`config.mk`:
```
export PLATFORM = asap7
export DESIGN_NAME = mem_access
export DESIGN_NICKNAME = d
export VERILOG_FILES = /design/src/rtl/mem_access_pkg.sv /design/src/rtl/mem_lane_align.sv /design/src/rtl/mem_access.sv
export SDC_FILE = /design/constraint.sdc
export NUM_CORES = 1
export LEC_CHECK = 0
export BUFFER_PORTS_ARGS = -buffer_cell BUFx4_ASAP7_75t_R
export CORE_UTILIZATION = 25
export CORNER = WC
export DETAILED_ROUTE_END_ITERATION = 16
export GPL_ROUTABILITY_DRIVEN = 0
export PLACE_DENSITY = 0.51
export SETUP_SLACK_MARGIN = 2.0
export SLEW_MARGIN = 20
export SYNTH_ARGS = -nofsm -noshare
export SYNTH_HDL_FRONTEND = slang
export SYNTH_SLANG_ARGS = --single-unit
```
`constraint.sdc`:
```
# times in ps, capacitances in fF
create_clock -name clk -period 460 [get_ports clk]
set_input_delay 92 -clock clk [delete_from_list [all_inputs] [get_ports clk]]
set_output_delay 92 -clock clk [all_outputs]
set_load 3 [all_outputs]
```
`src/rtl/mem_access_pkg.sv`:
```
// Shared constants for the memory-access stage: LSU op codes, data-bus commands,
// FSM state encodings and the alignment rule.
package mem_access_pkg;

   localparam int LSUOP_W = 2;

   localparam logic [1:0] LSU_IDLE = 2'd0;
   localparam logic [1:0] LSU_BYTE = 2'd1;
   localparam logic [1:0] LSU_HALF = 2'd2;
   localparam logic [1:0] LSU_WORD = 2'd3;

   localparam logic [1:0] CMD_NONE  = 2'd0;
   localparam logic [1:0] CMD_READ  = 2'd1;
   localparam logic [1:0] CMD_WRITE = 2'd2;

   localparam logic [1:0] ST_IDLE = 2'd0;
   localparam logic [1:0] ST_CMD  = 2'd1;
   localparam logic [1:0] ST_WAIT = 2'd2;
   localparam logic [1:0] ST_DONE = 2'd3;

   // Byte accesses are never misaligned; halves need addr[0]=0, words addr[1:0]=0.
   function automatic logic is_misaligned(input logic [1:0] op, input logic [1:0] addr_lo);
      return ((op == LSU_HALF) && addr_lo[0]) || ((op == LSU_WORD) && (addr_lo != 2'b00));
   endfunction

endpackage

```
`src/rtl/mem_lane_align.sv`:
```
// Byte-lane steering for the data bus: store-side lane replication and byte
// enables, load-side lane extraction with sign/zero extension (little-endian).
module mem_lane_align
   import mem_access_pkg::*;
#(
   parameter int DATA_WIDTH = 32
) (
   input  logic [1:0]            st_op,
   input  logic [1:0]            st_addr,
   input  logic [DATA_WIDTH-1:0] st_data,
   output logic [3:0]            st_ben,
   output logic [DATA_WIDTH-1:0] st_wdata,
   input  logic [1:0]            ld_op,
   input  logic [1:0]            ld_addr,
   input  logic                  ld_ext,
   input  logic [DATA_WIDTH-1:0] ld_rdata,
   output logic [DATA_WIDTH-1:0] ld_val
);

   logic [7:0]  lane8;
   logic [15:0] lane16;

   always_comb begin
      st_ben   = 4'b0000;
      st_wdata = '0;
      case (st_op)
         LSU_BYTE: begin
            st_ben   = 4'b0001 << st_addr;
            st_wdata = {(DATA_WIDTH/8){st_data[7:0]}};
         end
         LSU_HALF: begin
            st_ben   = st_addr[1] ? 4'b1100 : 4'b0011;
            st_wdata = {(DATA_WIDTH/16){st_data[15:0]}};
         end
         LSU_WORD: begin
            st_ben   = 4'b1111;
            st_wdata = st_data;
         end
         default: ;
      endcase
   end

   always_comb begin
      lane8  = ld_rdata[{ld_addr, 3'b000} +: 8];
      lane16 = ld_addr[1] ? ld_rdata[31:16] : ld_rdata[15:0];
      ld_val = '0;
      case (ld_op)
         LSU_BYTE: ld_val = {{(DATA_WIDTH-8){ld_ext & lane8[7]}}, lane8};
         LSU_HALF: ld_val = {{(DATA_WIDTH-16){ld_ext & lane16[15]}}, lane16};
         LSU_WORD: ld_val = ld_rdata;
         default:  ;
      endcase
   end

endmodule

```
`src/rtl/mem_access.sv`:
```
// Memory-access pipeline stage: issues LSU loads/stores on the data bus, stalls
// upstream while the bus is busy, and forwards the register write to writeback.
module mem_access
   import mem_access_pkg::*;
#(
   parameter int ADDR_WIDTH  = 32,
   parameter int DATA_WIDTH  = 32,
   parameter int REGNO_WIDTH = 5
) (
   input  logic                   clk,
   input  logic                   nrst,
   input  logic                   i_exec_stall,
   input  logic                   i_fetch_stall,
   output logic                   o_mem_stall,
   output logic                   o_addr_error,
   input  logic [REGNO_WIDTH-1:0] i_rd_no,
   input  logic [DATA_WIDTH-1:0]  i_alu_result,
   input  logic [LSUOP_W-1:0]     i_lsu_op,
   input  logic                   i_lsu_lns,
   input  logic                   i_lsu_ext,
   input  logic [DATA_WIDTH-1:0]  i_mem_data,
   output logic [ADDR_WIDTH-1:0]  o_dbus_addr,
   output logic [1:0]             o_dbus_cmd,
   output logic [3:0]             o_dbus_ben,
   output logic [DATA_WIDTH-1:0]  o_dbus_wdata,
   input  logic                   i_dbus_ack,
   input  logic [DATA_WIDTH-1:0]  i_dbus_rdata,
   input  logic                   i_dbus_rvalid,
   output logic [REGNO_WIDTH-1:0] o_rd_no,
   output logic [DATA_WIDTH-1:0]  o_rd_val
);

   logic [1:0]             state;
   logic [ADDR_WIDTH-1:0]  a_addr;
   logic [LSUOP_W-1:0]     a_op;
   logic                   a_lns;
   logic                   a_ext;
   logic [REGNO_WIDTH-1:0] a_rd_no;
   logic [3:0]             a_ben;
   logic [DATA_WIDTH-1:0]  a_wdata;
   logic [REGNO_WIDTH-1:0] h_rd_no;
   logic [DATA_WIDTH-1:0]  h_rd_val;

   logic                   op_valid, misaligned, other_stall, core_stall, done_now;
   logic [3:0]             st_ben;
   logic [DATA_WIDTH-1:0]  st_wdata, ld_val;
   logic [REGNO_WIDTH-1:0] res_rd_no;
   logic [DATA_WIDTH-1:0]  res_rd_val;

   assign op_valid    = (i_lsu_op != LSU_IDLE);
   assign misaligned  = is_misaligned(i_lsu_op, i_alu_result[1:0]);
   assign other_stall = i_exec_stall | i_fetch_stall;
   assign core_stall  = other_stall | o_mem_stall;

   // Load completes on rvalid, which may coincide with the ack; stores on ack alone.
   assign done_now = ((state == ST_CMD) && i_dbus_ack && (!a_lns || i_dbus_rvalid)) ||
                     ((state == ST_WAIT) && i_dbus_rvalid);

   assign o_mem_stall = ((state == ST_IDLE) && op_valid && !misaligned) ||
                        (((state == ST_CMD) || (state == ST_WAIT)) && !done_now);

   assign o_dbus_cmd   = (state == ST_CMD) ? (a_lns ? CMD_READ : CMD_WRITE) : CMD_NONE;
   assign o_dbus_addr  = (state == ST_CMD) ? {a_addr[ADDR_WIDTH-1:2], 2'b00} : '0;
   assign o_dbus_ben   = (state == ST_CMD) ? a_ben : 4'b0000;
   assign o_dbus_wdata = (state == ST_CMD) ? a_wdata : '0;

   assign res_rd_no  = a_lns ? a_rd_no : '0;
   assign res_rd_val = a_lns ? ld_val : '0;

   mem_lane_align #(.DATA_WIDTH(DATA_WIDTH)) u_align (
      .st_op    (i_lsu_op),
      .st_addr  (i_alu_result[1:0]),
      .st_data  (i_mem_data),
      .st_ben   (st_ben),
      .st_wdata (st_wdata),
      .ld_op    (a_op),
      .ld_addr  (a_addr[1:0]),
      .ld_ext   (a_ext),
      .ld_rdata (i_dbus_rdata),
      .ld_val   (ld_val)
   );

   always_ff @(posedge clk) begin
      if (!nrst) begin
         state        <= ST_IDLE;
         a_addr       <= '0;
         a_op         <= LSU_IDLE;
         a_lns        <= 1'b0;
         a_ext        <= 1'b0;
         a_rd_no      <= '0;
         a_ben        <= 4'b0000;
         a_wdata      <= '0;
         h_rd_no      <= '0;
         h_rd_val     <= '0;
         o_rd_no      <= '0;
         o_rd_val     <= '0;
         o_addr_error <= 1'b0;
      end else begin
         o_addr_error <= 1'b0;
         case (state)
            ST_IDLE: begin
               if (op_valid && !misaligned) begin
                  // Latch regardless of other_stall: the op is held upstream by our stall.
                  a_addr  <= i_alu_result[ADDR_WIDTH-1:0];
                  a_op    <= i_lsu_op;
                  a_lns   <= i_lsu_lns;
                  a_ext   <= i_lsu_ext;
                  a_rd_no <= i_rd_no;
                  a_ben   <= st_ben;
                  a_wdata <= st_wdata;
                  state   <= ST_CMD;
               end else if (!core_stall) begin
                  if (op_valid) begin
                     o_addr_error <= 1'b1;
                     o_rd_no      <= '0;
                  end else begin
                     o_rd_no  <= i_rd_no;
                     o_rd_val <= i_alu_result;
                  end
               end
            end
            ST_CMD, ST_WAIT: begin
               if (done_now) begin
                  if (!other_stall) begin
                     o_rd_no  <= res_rd_no;
                     o_rd_val <= res_rd_val;
                     state    <= ST_IDLE;
                  end else begin
                     h_rd_no  <= res_rd_no;
                     h_rd_val <= res_rd_val;
                     state    <= ST_DONE;
                  end
               end else if ((state == ST_CMD) && i_dbus_ack) begin
                  state <= ST_WAIT;
               end
            end
            ST_DONE: begin
               if (!other_stall) begin
                  o_rd_no  <= h_rd_no;
                  o_rd_val <= h_rd_val;
                  state    <= ST_IDLE;
               end
            end
            default: state <= ST_IDLE;
         endcase
      end
   end

endmodule

```
# After elaboration in Yosys (flattened, before gate mapping)
# Index checks and enable logic that the tools add are counted.
# op_classes
n_eq_ne,17
n_shift,2
n_mux,33
bitwise_logic,6
n_reduce_logical,27
# ops
cell,count
$mux W32,9
$pmux W32 S3,3
$mux W5,7
$shiftx A32 B6 Y8,1
$mux W16,1
$pmux W5 S3,1
$mux W2,7
$eq A2 B2 Y1 const B,6
$ne A2 B2 Y1 const B,6
$pmux W4 S3,1
$logic_and A1 B1 Y1,9
$mux W4,2
$eq A2 B1 Y1 const B,3
$pmux W2 S3,1
$reduce_and A3 Y1,2
$reduce_and A6 Y1,1
$logic_or A1 B1 Y1,5
$reduce_and A5 Y1,1
$reduce_bool A2 Y1,2
$reduce_or A4 Y1,1
$shl A1 B2 Y4 const A,1
$logic_not A1 Y1,3
$ne A3 B3 Y1 const B,1
$and A1 B1 Y1,2
7 further kinds,9
# word_totals
register_bits,154

# Depth between registers and ports, before layout
# Gate-level depths: netlist (run 1).
# logic_depth
word_depth,11
mapped_depth,11

# Hierarchy
# A second synthesis (run 1) with hierarchy kept.
# hier_totals
cells_unflattened,1277
hier_area_um2,148.439
# modules_own_cells
module,n_inst,cells_each,area_per_inst_um2
mem_access,1,1094,129.806
mem_lane_align,1,183,18.633

# Worst setup path after synthesis (run 1)
# No wires, ideal clock.
# synth_path
kind,input port to flip-flop
startpoint,input port i_alu_result[0]
endpoint,register a_addr[25]
setup_time_ps,27.6
t_arrival_ps,458.5
setup_slack_ps,-26.1
path_stages,11
path_buffers,6
cell_sequence,BUFx3 -> AO21x1 -> AO21x1 -> BUFx3 -> OR2x2 -> BUFx4f -> BUFx6f -> BUFx3 -> NAND2x1 -> OA211x2 -> BUFx2
# synth_via
elab_chain_len,6
word_cells_on_any_way,7
cone_classes,reduce/logical: 7
# synth_rtl
item,line_no,source
"start, declared",mem_access.sv:17,"input logic [DATA_WIDTH-1:0] i_alu_result,"
$reduce_bool A2 Y1,mem_access_pkg.sv:23,return ((op == LSU_HALF) && addr_lo[0]) || ((op == LSU_WORD) && (addr_lo != 2'b00));
$logic_and A1 B1 Y1,mem_access_pkg.sv:23,
$logic_or A1 B1 Y1 *,mem_access_pkg.sv:23,
$logic_not A1 Y1 *,mem_access.sv:102,if (op_valid && !misaligned) begin
$logic_and A1 B1 Y1 *,mem_access.sv:102,
$reduce_and A2 Y1 (no line) *,-,
"end signal, assigned",mem_access.sv:104,a_addr <= i_alu_result[ADDR_WIDTH-1:0];
"end, declared",mem_access.sv:34,logic [ADDR_WIDTH-1:0] a_addr;
# Mark *: on every way between the ends. The rest lies on a longest branch, timed or not.
# A chain may end at the register's enable or synchronous reset.

# Worst setup path after layout (run 1)
# layout_path
startpoint,register state[1]
endpoint,register o_rd_val[31]
# layout_via
elab_chain_len,10
word_cells_on_any_way,24
cone_classes,eq/ne: 9; mux: 1; bitwise: 1; reduce/logical: 13
# layout_rtl
item,line_no,source
"start, declared",mem_access.sv:33,logic [1:0] state;
"start signal, assigned",mem_access.sv:85,state <= ST_IDLE;
"start signal, assigned",mem_access.sv:111,state <= ST_CMD;
"start signal, assigned",mem_access.sv:127,state <= ST_IDLE;
$eq A2 B1 Y1,"mem_access.sv:56, mem_access.sv:60, mem_access.sv:100",
$logic_and A1 B1 Y1 (2 in a row),mem_access.sv:56,assign done_now = ((state == ST_CMD) && i_dbus_ack && (!a_lns || i_dbus_rvalid)) ||
$logic_or A1 B1 Y1,mem_access.sv:56,
$logic_not A1 Y1,mem_access.sv:60,(((state == ST_CMD) || (state == ST_WAIT)) && !done_now);
$logic_and A1 B1 Y1,mem_access.sv:60,
$logic_or A1 B1 Y1,mem_access.sv:59,assign o_mem_stall = ((state == ST_IDLE) && op_valid && !misaligned) ||
$or A1 B1 Y1,mem_access.sv:53,assign core_stall = other_stall | o_mem_stall;
$ne A2 B2 Y1 (no line),-,
$reduce_and A6 Y1 (no line),-,
"end signal, assigned",mem_access.sv:118,o_rd_val <= i_alu_result;
"end signal, assigned",mem_access.sv:126,o_rd_val <= res_rd_val;
"end signal, assigned",mem_access.sv:140,o_rd_val <= h_rd_val;
"end, declared",mem_access.sv:30,output logic [DATA_WIDTH-1:0] o_rd_val
# Several ways; a longest one is shown, not always the timed one.

==> results.sh, run 1 <==
export IMPL_synth_seq_cells=154
export IMPL_final_cell_mix="BUFx4, DFFHQNx1, INVx1, NAND2x1, OA211x2"
export IMPL_stdcell_count=1425
export IMPL_cp_num_buf_inv=4
export IMPL_async_reset_ff_share_pct=0
export IMPL_syn_area_um2=135.2
export IMPL_dieArea_um2=637.6
export IMPL_cts_sinks=154
export IMPL_antenna_cells=0
export IMPL_regToRegSetupSlack_ps=-42
export IMPL_io_buffers=217
export IMPL_fmax_ghz=1.993
export IMPL_area_growth_synth_to_final_pct=26.44
export IMPL_pre_cts_slack_ps=10.90
export IMPL_clkPwrFrac_pct=34.5
export IMPL_initial_core_util_pct=25.36
export IMPL_p_seq_share_pct=33.5
export IMPL_synth_main_ff_cell="DFFHQNx1"
export IMPL_min_period_over_period_pct=109.1
export IMPL_slew_headroom_pct=36.10
export IMPL_violations="setup timing"
export IMPL_setup_violations=101
export IMPL_rsz0062_at_grt="yes"
export IMPL_drc=0
export IMPL_min_from="i_alu_result[21]"
export IMPL_power_density_nw_per_um2=6763
export IMPL_fin_skew_ps=11.13
export IMPL_internal_power_uw=796.0
export IMPL_cts_tree="built"
export IMPL_dieWidth_um=25.25
export IMPL_hp_class="input port to register"
export IMPL_cts_clk_slew_worst_paths_ps=21
export IMPL_viasPerCell=7.502
export IMPL_r2r_start="state[1]"
export IMPL_combPwrFrac_pct=32.0
export IMPL_synth_seq_area_share_pct=33.23
export IMPL_grt_pass1_vias=9737
export IMPL_worstSetupPathType="register to register"
export IMPL_grt_usage_pct=7.684
export IMPL_min_to="a_addr[21]"
export IMPL_worst_setup_path_end_kind="register"
export IMPL_clk_path_buf_depth=2
export IMPL_cap_viol_max_count=0
export IMPL_timing_final_ws_setup_ps=-41.84
export IMPL_drt_pass1_iterations=4
export IMPL_cpMostUsedCell="BUFx6f"
export IMPL_ant_nets=0
export IMPL_cp_start_kind="register"
export IMPL_drive_above_1_share_pct=50.36
export IMPL_crit_family="buffers and inverters"
export IMPL_pin_count=220
export IMPL_dp_hpwl_um=3041
export IMPL_grt_max_degree=42
export IMPL_htree_levels=4
export IMPL_rr_worst_depth=9
export IMPL_wl_per_cell_um=2.909
export IMPL_cp_max_fo=8
export IMPL_vias=10691
export IMPL_postCtsHoldBufs=0
export IMPL_p_switching_uw=357.3
export IMPL_slowest_stage="DFFHQNx2"
export IMPL_core_area_um2=532.9
export IMPL_hold_depth=2
export IMPL_synthDistinctLibCells=33
export IMPL_timing_rr_end="o_rd_val[31]"
export IMPL_slowest_delay_ps=103
export IMPL_drtIter0Drc=290
export IMPL_ys_warn_count=1
export IMPL_rows=85
export IMPL_fin_tns_setup_ps=-2850
export IMPL_final_nets=1354
export IMPL_grt_overflow_total=0
export IMPL_routed_wl_um=4145
export IMPL_chipHeight_um=25.25
export IMPL_required_ps=558
export IMPL_final_common_cell="BUFx4"
export IMPL_clock_latency_ps=120
export IMPL_grt_pass1_wl_um=5909
export IMPL_cts_buffers=17
export IMPL_slew_viol_final=0
export IMPL_path_cells="BUFx6f > BUFx6f > AND2x2 > AND2x4 > OR3x2 > BUFx6f > AOI211x1 > BUFx6f > AOI221x1"
export IMPL_hold_violations=0
export IMPL_status="finished with violations"
export IMPL_final_min_clock_period_ps=501.8
export IMPL_p_sw_share_pct=30.91
export IMPL_ir_drop_uv=2094
export IMPL_cp_data_arrival_time_ps=600
export IMPL_tightestPinTransition_ps=204.5
export IMPL_leakagePower_uw=2.496
export IMPL_synthCells=1108
export IMPL_place_inst=1366
export IMPL_root_buffer="BUFx8"
export IMPL_postSynthAreaPerCell_um2=0.1220
[layer usage]
layer / vias to the layer above / GRT usage (%) / wire length (µm)
M1: 4087 / - / -
M2: 5840 / 17.49 / 1719
M3: 580 / 14.31 / 1890
M4: 182 / 2.811 / 316
M5: 2 / 3.143 / 217
M6: 0 / 0 / 1
M7: - / 0 / 0
[through the flow]
stage                     total power [µW]  hold slack, ps  utilization, %  instance area [µm²]
final                                 1156           34.31           32.07                170.9
after global routing                  1194           25.20           32.07                170.9
after CTS                             1153           28.07           31.53                168.0
after detailed placement             714.3           77.48           28.73                153.1
after global placement               714.6           76.47           28.73                153.1
after floorplan                      652.9           74.10               -                136.0
[power by group through the flow]
| stage | Clock (µW) | Sequential [µW] | Combinational, µW |
|---|---|---|---|
| 2_1_floorplan | 0 | 390 | 263 |
| 3_3_place_gp | 0 | 393 | 322 |
| 3_5_place_dp | 0 | 393 | 322 |
| 4_1_cts | 406 | 385 | 361 |
| 5_1_grt | 418 | 388 | 388 |
| 6_report | 399 | 387 | 370 |
[sequential cells by signal, indices dropped and copies added, names as in the netlist]
| name | count |
|---|---|
| o_rd_no | 5 |
| a_op | 2 |
| a_addr | 32 |
| a_ext | 1 |
| a_rd_no | 5 |
| a_ben | 4 |
| h_rd_val | 32 |
| a_lns | 1 |
| state | 2 |
| o_addr_error | 1 |
| o_rd_val | 32 |
| h_rd_no | 5 |
| a_wdata | 32 |
[worst reg2reg max path, delay by kind of cell, from the launching register on]
| kind | cells | stage delay, ps |
|---|---|---|
| flops | 1 | 103 |
| simple gates | 3 | 145 |
| buf+inv | 4 | 161 |
| compound gates | 2 | 74 |
[cells in the mapped netlist (3+ instances only)]
cell / instances / area share (%)
INVx1: 114 / 3.7
NAND2x1: 101 / 6.5
OAI21x1: 5 / 0.43
BUFx2: 143 / 7.7
AO222x2: 21 / 2.7
AO21x1: 43 / 2.8
NOR2x1: 61 / 3.9
OA31x2: 7 / 1.1
AOI21x1: 6 / 0.52
AND2x2: 41 / 2.7
AO221x1: 49 / 5.3
OR2x2: 9 / 0.58
OR3x1: 21 / 1.4
OA21x2: 71 / 5.4
DFFHQNx1: 154 / 33
OAI22x1: 16 / 1.7
AOI221x1: 16 / 2.4
AOI211x1: 3 / 0.39
AND3x1: 61 / 3.9
OA211x2: 90 / 7.8
AO32x1: 17 / 1.5
BUFx3: 42 / 2.7
BUFx6f: 3 / 0.32
[area by class of cell]
| cell class | count | area (µm²) |
|---|---|---|
| fill | 2484 | 362.0 |
| multi-input combinational | 650 | 73.63 |
| sequential | 154 | 44.92 |
| timing repair buffer | 304 | 34.55 |
| clock buffer | 23 | 6.605 |
| inverter | 114 | 5.059 |
| tap | 170 | 4.957 |
| clock inverter | 8 | 1.079 |
| tie | 2 | 0.08748 |
[timing repair]
item | CTS | global route
setup buffers | 13 | 3
resized for setup | 164 | 53
cloned | 7 | 5
pin swaps | 4 | 1
setup endpoints to repair | 69 | 114
[worst max-delay path by stage]
stage / from / endpoint / slack [ps] / cells past startpoint
6_report: state[1] / o_rd_val[31] / -42 / 9
5_1_grt: state[0] / o_dbus_wdata[24] / -59 / 6
4_1_cts: state[1] / o_mem_stall / -47 / 5
3_5_place_dp: i_lsu_op[0] / o_rd_val[9] / 11 / 8
3_3_place_gp: i_lsu_op[0] / o_rd_no[0] / 13 / 7
2_1_floorplan: i_lsu_op[0] / o_rd_val[10] / 3 / 9
[cell families after synthesis]
family	count (synthesis)	share of synthesized area [%]
AND/OR/NAND/NOR	300	19.54
buffers and inverters	304	14.62
flip-flops	154	33.23
AO/OA/AOI/OAI	348	32.47
XOR/XNOR	1	0.1187
other	1	0.03236
(Power assumes the default switching activity.)
==> run 2: changes to the inputs <==
- REMOVE_ABC_BUFFERS: not set -> 1
- SLEW_MARGIN: 20 -> not set
- TNS_END_PERCENT: not set -> 5
==> run 2 against run 1 <==
Effect of this change: largest cell class unchanged; clock-buffer cell count stayed put; clock power is 3% higher; the flow still finishes with violations (setup timing); via count is 0.97% lower; flip-flop and latch count stayed put; clock skew is 1.9 ps lower.
==> results.sh, run 2 (synthesis results as in run 1) <==
export IMPL_root_buffer="BUFx8"
export IMPL_crit_family="buffers and inverters"
export IMPL_hold_depth=2
export IMPL_hold_violations=0
export IMPL_drive_above_1_share_pct=47.43
export IMPL_cp_start_kind="register"
export IMPL_dp_hpwl_um=2963
export IMPL_slew_viol_final=0
export IMPL_m2Wirelength_um=1651
export IMPL_grt_usage_pct=7.577
export IMPL_timing_rr_end="o_rd_val[2]"
export IMPL_drtIter0Drc=231
export IMPL_rsz0062_at_grt="yes"
export IMPL_gr_usage_m3_pct=14.03
export IMPL_final_min_clock_period_ps=496.9
export IMPL_setup_violations=79
export IMPL_ant_nets=0
export IMPL_final_common_cell="BUFx4"
export IMPL_crit_cells=5
export IMPL_cts_sinks=154
export IMPL_cts_clk_slew_worst_paths_ps=20
export IMPL_cp_data_arrival_time_ps=405
export IMPL_dieWidth_um=25.25
export IMPL_fin_util_pct=31.24
export IMPL_clock_latency_ps=117
export IMPL_r2r_start="state[1]"
export IMPL_violations="setup timing"
export IMPL_area_growth_synth_to_final_pct=23.18
export IMPL_regToRegSetupSlack_ps=-7
export IMPL_cpMostUsedCell="BUFx6f"
export IMPL_pre_cts_slack_ps=4.442
export IMPL_cp_endpoint="o_dbus_addr[8]"
export IMPL_grt_pass1_wl_um=5884
export IMPL_ir_drop_uv=2379
export IMPL_cts_tree="built"
export IMPL_top_usage_layer="M2"
export IMPL_core_area_um2=532.9
export IMPL_crit_start="state[1]"
export IMPL_slew_headroom_pct=39.36
export IMPL_initial_core_util_pct=25.36
export IMPL_cp_max_fo=6
export IMPL_status="finished with violations"
export IMPL_slowest_delay_ps=111
export IMPL_fmax_ghz=2.013
export IMPL_grt_pass1_vias=9777
export IMPL_antenna_cells=0
export IMPL_grt_max_degree=44
export IMPL_pin_count=220
export IMPL_grt_overflow_total=0
export IMPL_chipHeight_um=25.25
export IMPL_min_period_over_period_pct=108.0
export IMPL_cts_buffers=17
export IMPL_min_from="i_alu_result[27]"
export IMPL_cp_num_buf_inv=3
export IMPL_fin_skew_ps=9.255
export IMPL_worstSetupPathType="register to output pin"
export IMPL_rr_worst_depth=7
export IMPL_wl_per_cell_um=2.840
export IMPL_dr_wl_m3_um=1797
export IMPL_tightestPinTransition_ps=194.0
export IMPL_timing_final_ws_setup_ps=-36.87
export IMPL_path_cells="NAND2x2 > BUFx6f > BUFx6f > NOR2x1 > BUFx4"
export IMPL_dieArea_um2=637.6
export IMPL_clk_path_buf_depth=2
export IMPL_final_cell_mix="BUFx4, DFFHQNx1, INVx1, NAND2x1, OA211x2"
export IMPL_power_density_nw_per_um2=6846
export IMPL_final_nets=1342
export IMPL_worst_setup_path_end_kind="output pin"
export IMPL_drt_pass1_iterations=4
export IMPL_hp_class="input port to register"
export IMPL_vias=10587
export IMPL_routed_wl_um=4016
export IMPL_required_ps=368
export IMPL_wl_m4_um=398
export IMPL_drc=0
export IMPL_grt_use_m2_pct=17.04
export IMPL_slowest_stage="DFFHQNx2"
export IMPL_viasPerCell=7.487
export IMPL_m4_usage_pct=3.451
export IMPL_htree_levels=4
export IMPL_cap_viol_max_count=0
export IMPL_rows=85
export IMPL_io_buffers=217
export IMPL_postCtsHoldBufs=0
export IMPL_leakagePower_uw=2.366
-- run 2: timing repair --
item	4_1_cts	5_1_grt
setup endpoints to repair	69	112
cloned	2	1
gates resized for setup	91	53
pin swaps	3	13
setup buffers	11	1
-- run 2: worst min path at each step --
stage,end
floorplan,h_rd_val[16]
global placement,h_rd_val[26]
detailed placement,h_rd_val[28]
CTS,a_addr[11]
global route,a_addr[28]
finish,a_addr[27]
-- run 2: final cells by class --
class / instances / area, µm²
Clock buffer: 23 / 6.882
Clock inverter: 9 / 1.254
Fill cell: 2498 / 366.4
Inverter: 114 / 5.074
Multi-Input combinational cell: 649 / 71.46
Sequential cell: 154 / 44.92
Tap cell: 170 / 4.957
Tie cell: 2 / 0.08748
Timing Repair Buffer: 293 / 31.86
-- run 2: report_power, final --
part	leakage (µW)	switching [µW]	total, µW	internal [µW]
logic	1.79	174	345	170
registers	0.412	21.4	384	362
clock network	0.164	149	411	261
total	2.37	345	1140	793
-- run 2: stage by stage --
step / TNS, ps / hold slack [ps] / instance area [µm²] / cells / total power, µW
final: -1532 / 37.02 / 166.5 / 1414 / 1140
after detailed placement: 0 / 77.86 / 152.9 / 1368 / 711.3
after global routing: -2895 / 27.92 / 166.5 / 1414 / 1179
after floorplan: -55452 / 74.20 / 120.4 / 919 / 604.7
after CTS: -2125 / 31.36 / 164.9 / 1413 / 1143
after global placement: 0 / 76.86 / 152.9 / 1368 / 711.0
-- run 2: per-layer routing --
layer | up-vias | part of all wire (%)
M2 | 5774 | 41
M7 | - | 0
M3 | 624 | 45
M6 | 0 | 0
M4 | 124 | 9.9
M5 | 2 | 4.2
M1 | 4063 | -
-- run 2: worst register-to-register path: cells and delay by family (launching register included) --
kind / cells / stage delay [ps]
flops: 1 / 111
compound gates: 2 / 115
simple gates: 3 / 131
buf+inv: 2 / 100
==> run 3: changes to the inputs <==
- ABC_AREA: not set -> 1
==> run 3 against run 2 <==
Effect of this change: the flow still finishes with violations (setup timing); combinational power up 120%; via count down 0.37%; power up 43%; clock power down 4%; design area up 4.5%; area after synthesis down 0.86%; fmax down 2.2%; clock skew up 1.1 ps; first-iteration DRC count down 34%; hold slack worse by 12 ps; non-clock buffer count up 13; critical endpoint is now o_mem_stall.
==> results.sh, run 3 <==
export IMPL_path_cells="BUFx3 > BUFx6f > AND2x4 > OAI21x1 > OAI21x1 > BUFx6f"
export IMPL_slew_viol_final=0
export IMPL_crit_cells=6
export IMPL_final_cell_mix="DFFHQNx1, BUFx4, NAND2x1, INVx1, OAI21x1"
export IMPL_violations="setup timing"
export IMPL_clk_path_buf_depth=2
export IMPL_cap_viol_max_count=0
export IMPL_cp_data_arrival_time_ps=416
export IMPL_fmax_ghz=1.968
export IMPL_ys_top_cells_by_area="DFFHQNx1, OAI21x1, AOI21x1"
export IMPL_cp_start_kind="register"
export IMPL_wl_m4_um=329
export IMPL_wl_per_cell_um=2.641
export IMPL_cts_buffers=17
export IMPL_grt_usage_pct=7.666
export IMPL_routed_wl_um=3990
export IMPL_ant_nets=0
export IMPL_postSynthAreaPerCell_um2=0.1195
export IMPL_cts_clk_slew_worst_paths_ps=19
export IMPL_fin_skew_ps=10.40
export IMPL_synth_most_common_cell="DFFHQNx1"
export IMPL_htree_levels=4
export IMPL_ir_drop_uv=2397
export IMPL_syn_area_um2=134.0
export IMPL_timing_rr_end="o_rd_val[12]"
export IMPL_worst_setup_path_end_kind="output pin"
export IMPL_clock_latency_ps=120
export IMPL_m2Wirelength_um=1713
export IMPL_grt_max_degree=37
export IMPL_setup_violations=106
export IMPL_final_common_cell="DFFHQNx1"
export IMPL_ys_warn_count=1
export IMPL_stdcell_count=1511
export IMPL_synth_seq_cells=154
export IMPL_area_growth_synth_to_final_pct=29.83
export IMPL_rsz0062_at_grt="yes"
export IMPL_synth_main_ff_cell="DFFHQNx1"
export IMPL_grt_pass1_vias=9634
export IMPL_yosys_top_cells_count="DFFHQNx1, INVx1, NAND2x1, OAI21x1"
export IMPL_synthCells=1121
export IMPL_crit_family="buffers and inverters"
export IMPL_async_reset_ff_share_pct=0
export IMPL_required_ps=368
export IMPL_rr_worst_depth=11
export IMPL_place_inst=1456
export IMPL_dieWidth_um=25.15
export IMPL_final_nets=1439
export IMPL_drive_above_1_share_pct=35.27
export IMPL_power_density_nw_per_um2=9357
export IMPL_final_min_clock_period_ps=508.1
export IMPL_synth_top_area_share_pct=33.51
export IMPL_placed_area_um2=158.7
export IMPL_chipHeight_um=25.15
export IMPL_slowest_delay_ps=95
export IMPL_slew_headroom_pct=47.11
export IMPL_vias=10548
export IMPL_initial_core_util_pct=25.26
export IMPL_cts_tree="built"
export IMPL_slowest_stage="DFFHQNx1"
export IMPL_stdcell_area_um2=174.0
export IMPL_tightestPinTransition_ps=169.3
export IMPL_cts_sinks=154
export IMPL_r2r_start="state[1]"
export IMPL_hp_class="input port to register"
export IMPL_antenna_cells=0
export IMPL_root_buffer="BUFx8"
export IMPL_crit_start="state[1]"
export IMPL_viasPerCell=6.981
export IMPL_drtIter0Drc=153
export IMPL_rows=85
export IMPL_synthDistinctLibCells=29
export IMPL_leakagePower_uw=2.575
export IMPL_cp_num_buf_inv=3
export IMPL_dr_wl_m3_um=1771
export IMPL_drt_pass1_iterations=3
export IMPL_timing_final_ws_setup_ps=-48.06
export IMPL_status="finished with violations"
export IMPL_synth_seq_area_share_pct=33.51
export IMPL_synth_largest_area_cell="DFFHQNx1"
export IMPL_dieArea_um2=632.5
export IMPL_min_period_over_period_pct=110.4
export IMPL_io_buffers=217
export IMPL_dp_hpwl_um=2947
export IMPL_drc=0
export IMPL_hold_violations=0
export IMPL_grt_overflow_total=0
export IMPL_pin_count=220
export IMPL_core_area_um2=530.4
export IMPL_fin_util_pct=32.80
export IMPL_grt_pass1_wl_um=5859
export IMPL_postCtsHoldBufs=0
export IMPL_regToRegSetupSlack_ps=-20
export IMPL_cp_max_fo=9
export IMPL_cp_endpoint="o_mem_stall"
export IMPL_worstSetupPathType="register to output pin"
run 3: cell count changes after synthesis, moves of 20 or more:
cell and change:
OAI21x1 +106, AOI21x1 +101, OA211x2 -59, AO21x1 +57, NOR2x1 +46, AO221x1 -41, BUFx2 -38, OA21x2 -38
BUFx3 -34, OA22x2 +32, AND2x2 -31, AND3x1 -26, AO222x2 -21, NAND2x1 +20
run 3: area by class of cell:
type,instances,area (µm²)
repair inverters,1,0.1458
multi-input cells,721,74.94
flip-flops and latches,154,44.94
tie cells,2,0.08748
inverters,125,5.832
fillers,2517,356.5
clock buffers,29,7.115
clock inverters,3,0.2624
repair buffers,306,35.68
well taps,170,4.957
run 3: worst min path at each step:
stage,from,to,depth (start not counted)
2_1_floorplan,a_addr[10],a_addr[10],1
3_3_place_gp,a_addr[20],a_addr[20],1
3_5_place_dp,a_addr[11],a_addr[11],1
4_1_cts,i_rd_no[3],a_rd_no[3],2
5_1_grt,i_rd_no[3],a_rd_no[3],2
6_report,i_rd_no[3],a_rd_no[3],2
run 3: layer usage:
metal	vias to the layer above	global-route usage (%)
M7	-	0
M1	4114	-
M5	2	2.806
M6	0	0
M2	5809	18.00
M4	115	3.099
M3	508	13.79
run 3: worst register-to-register path: stages, from the launching register on:
cell      delay, ps
DFFHQNx1         95
BUFx3            44
BUFx6f           27
AND2x4           42
INVx2            21
AOI21x1          29
AOI21x1          37
NAND2x2          20
AOI21x1          31
BUFx6f           49
NAND2x1          37
AOI21x1          20
run 3: stage by stage:
step	hold WS, ps	setup slack, ps	total power [µW]	TNS [ps]
after global placement	80.79	-5.042	1141	-55.15
final	25.26	-48.06	1628	-2925
after global routing	16.80	-70.26	1687	-5322
after CTS	21.32	-51.26	1633	-3289
after floorplan	79.02	-606.1	966.9	-77471
after detailed placement	81.46	-14.57	1143	-269.9
run 3: kinds of logic (layout without fill, tap and decap cells):
logic type	count (synthesis)	in the layout	share of synthesized area (%)
AOI/OAI and AO/OA	434	434	36.31
and+or+nand+nor	287	287	19.05
buffers and inverters	245	464	11.09
DFF	154	154	33.51
other	1	2	0.03264
run 3: what timing repair did:
item | 4_1_cts | 5_1_grt
setup buffers | 13 | 2
gates resized for setup | 188 | 20
pin swaps | 5 | 2
endpoints found under the setup margin | 102 | 174
cloned | 8 | 0
run 3: power breakdown:
group          internal [µW]  switching, µW
Sequential               435           43.7
Clock                    255            141
Combinational            335            416
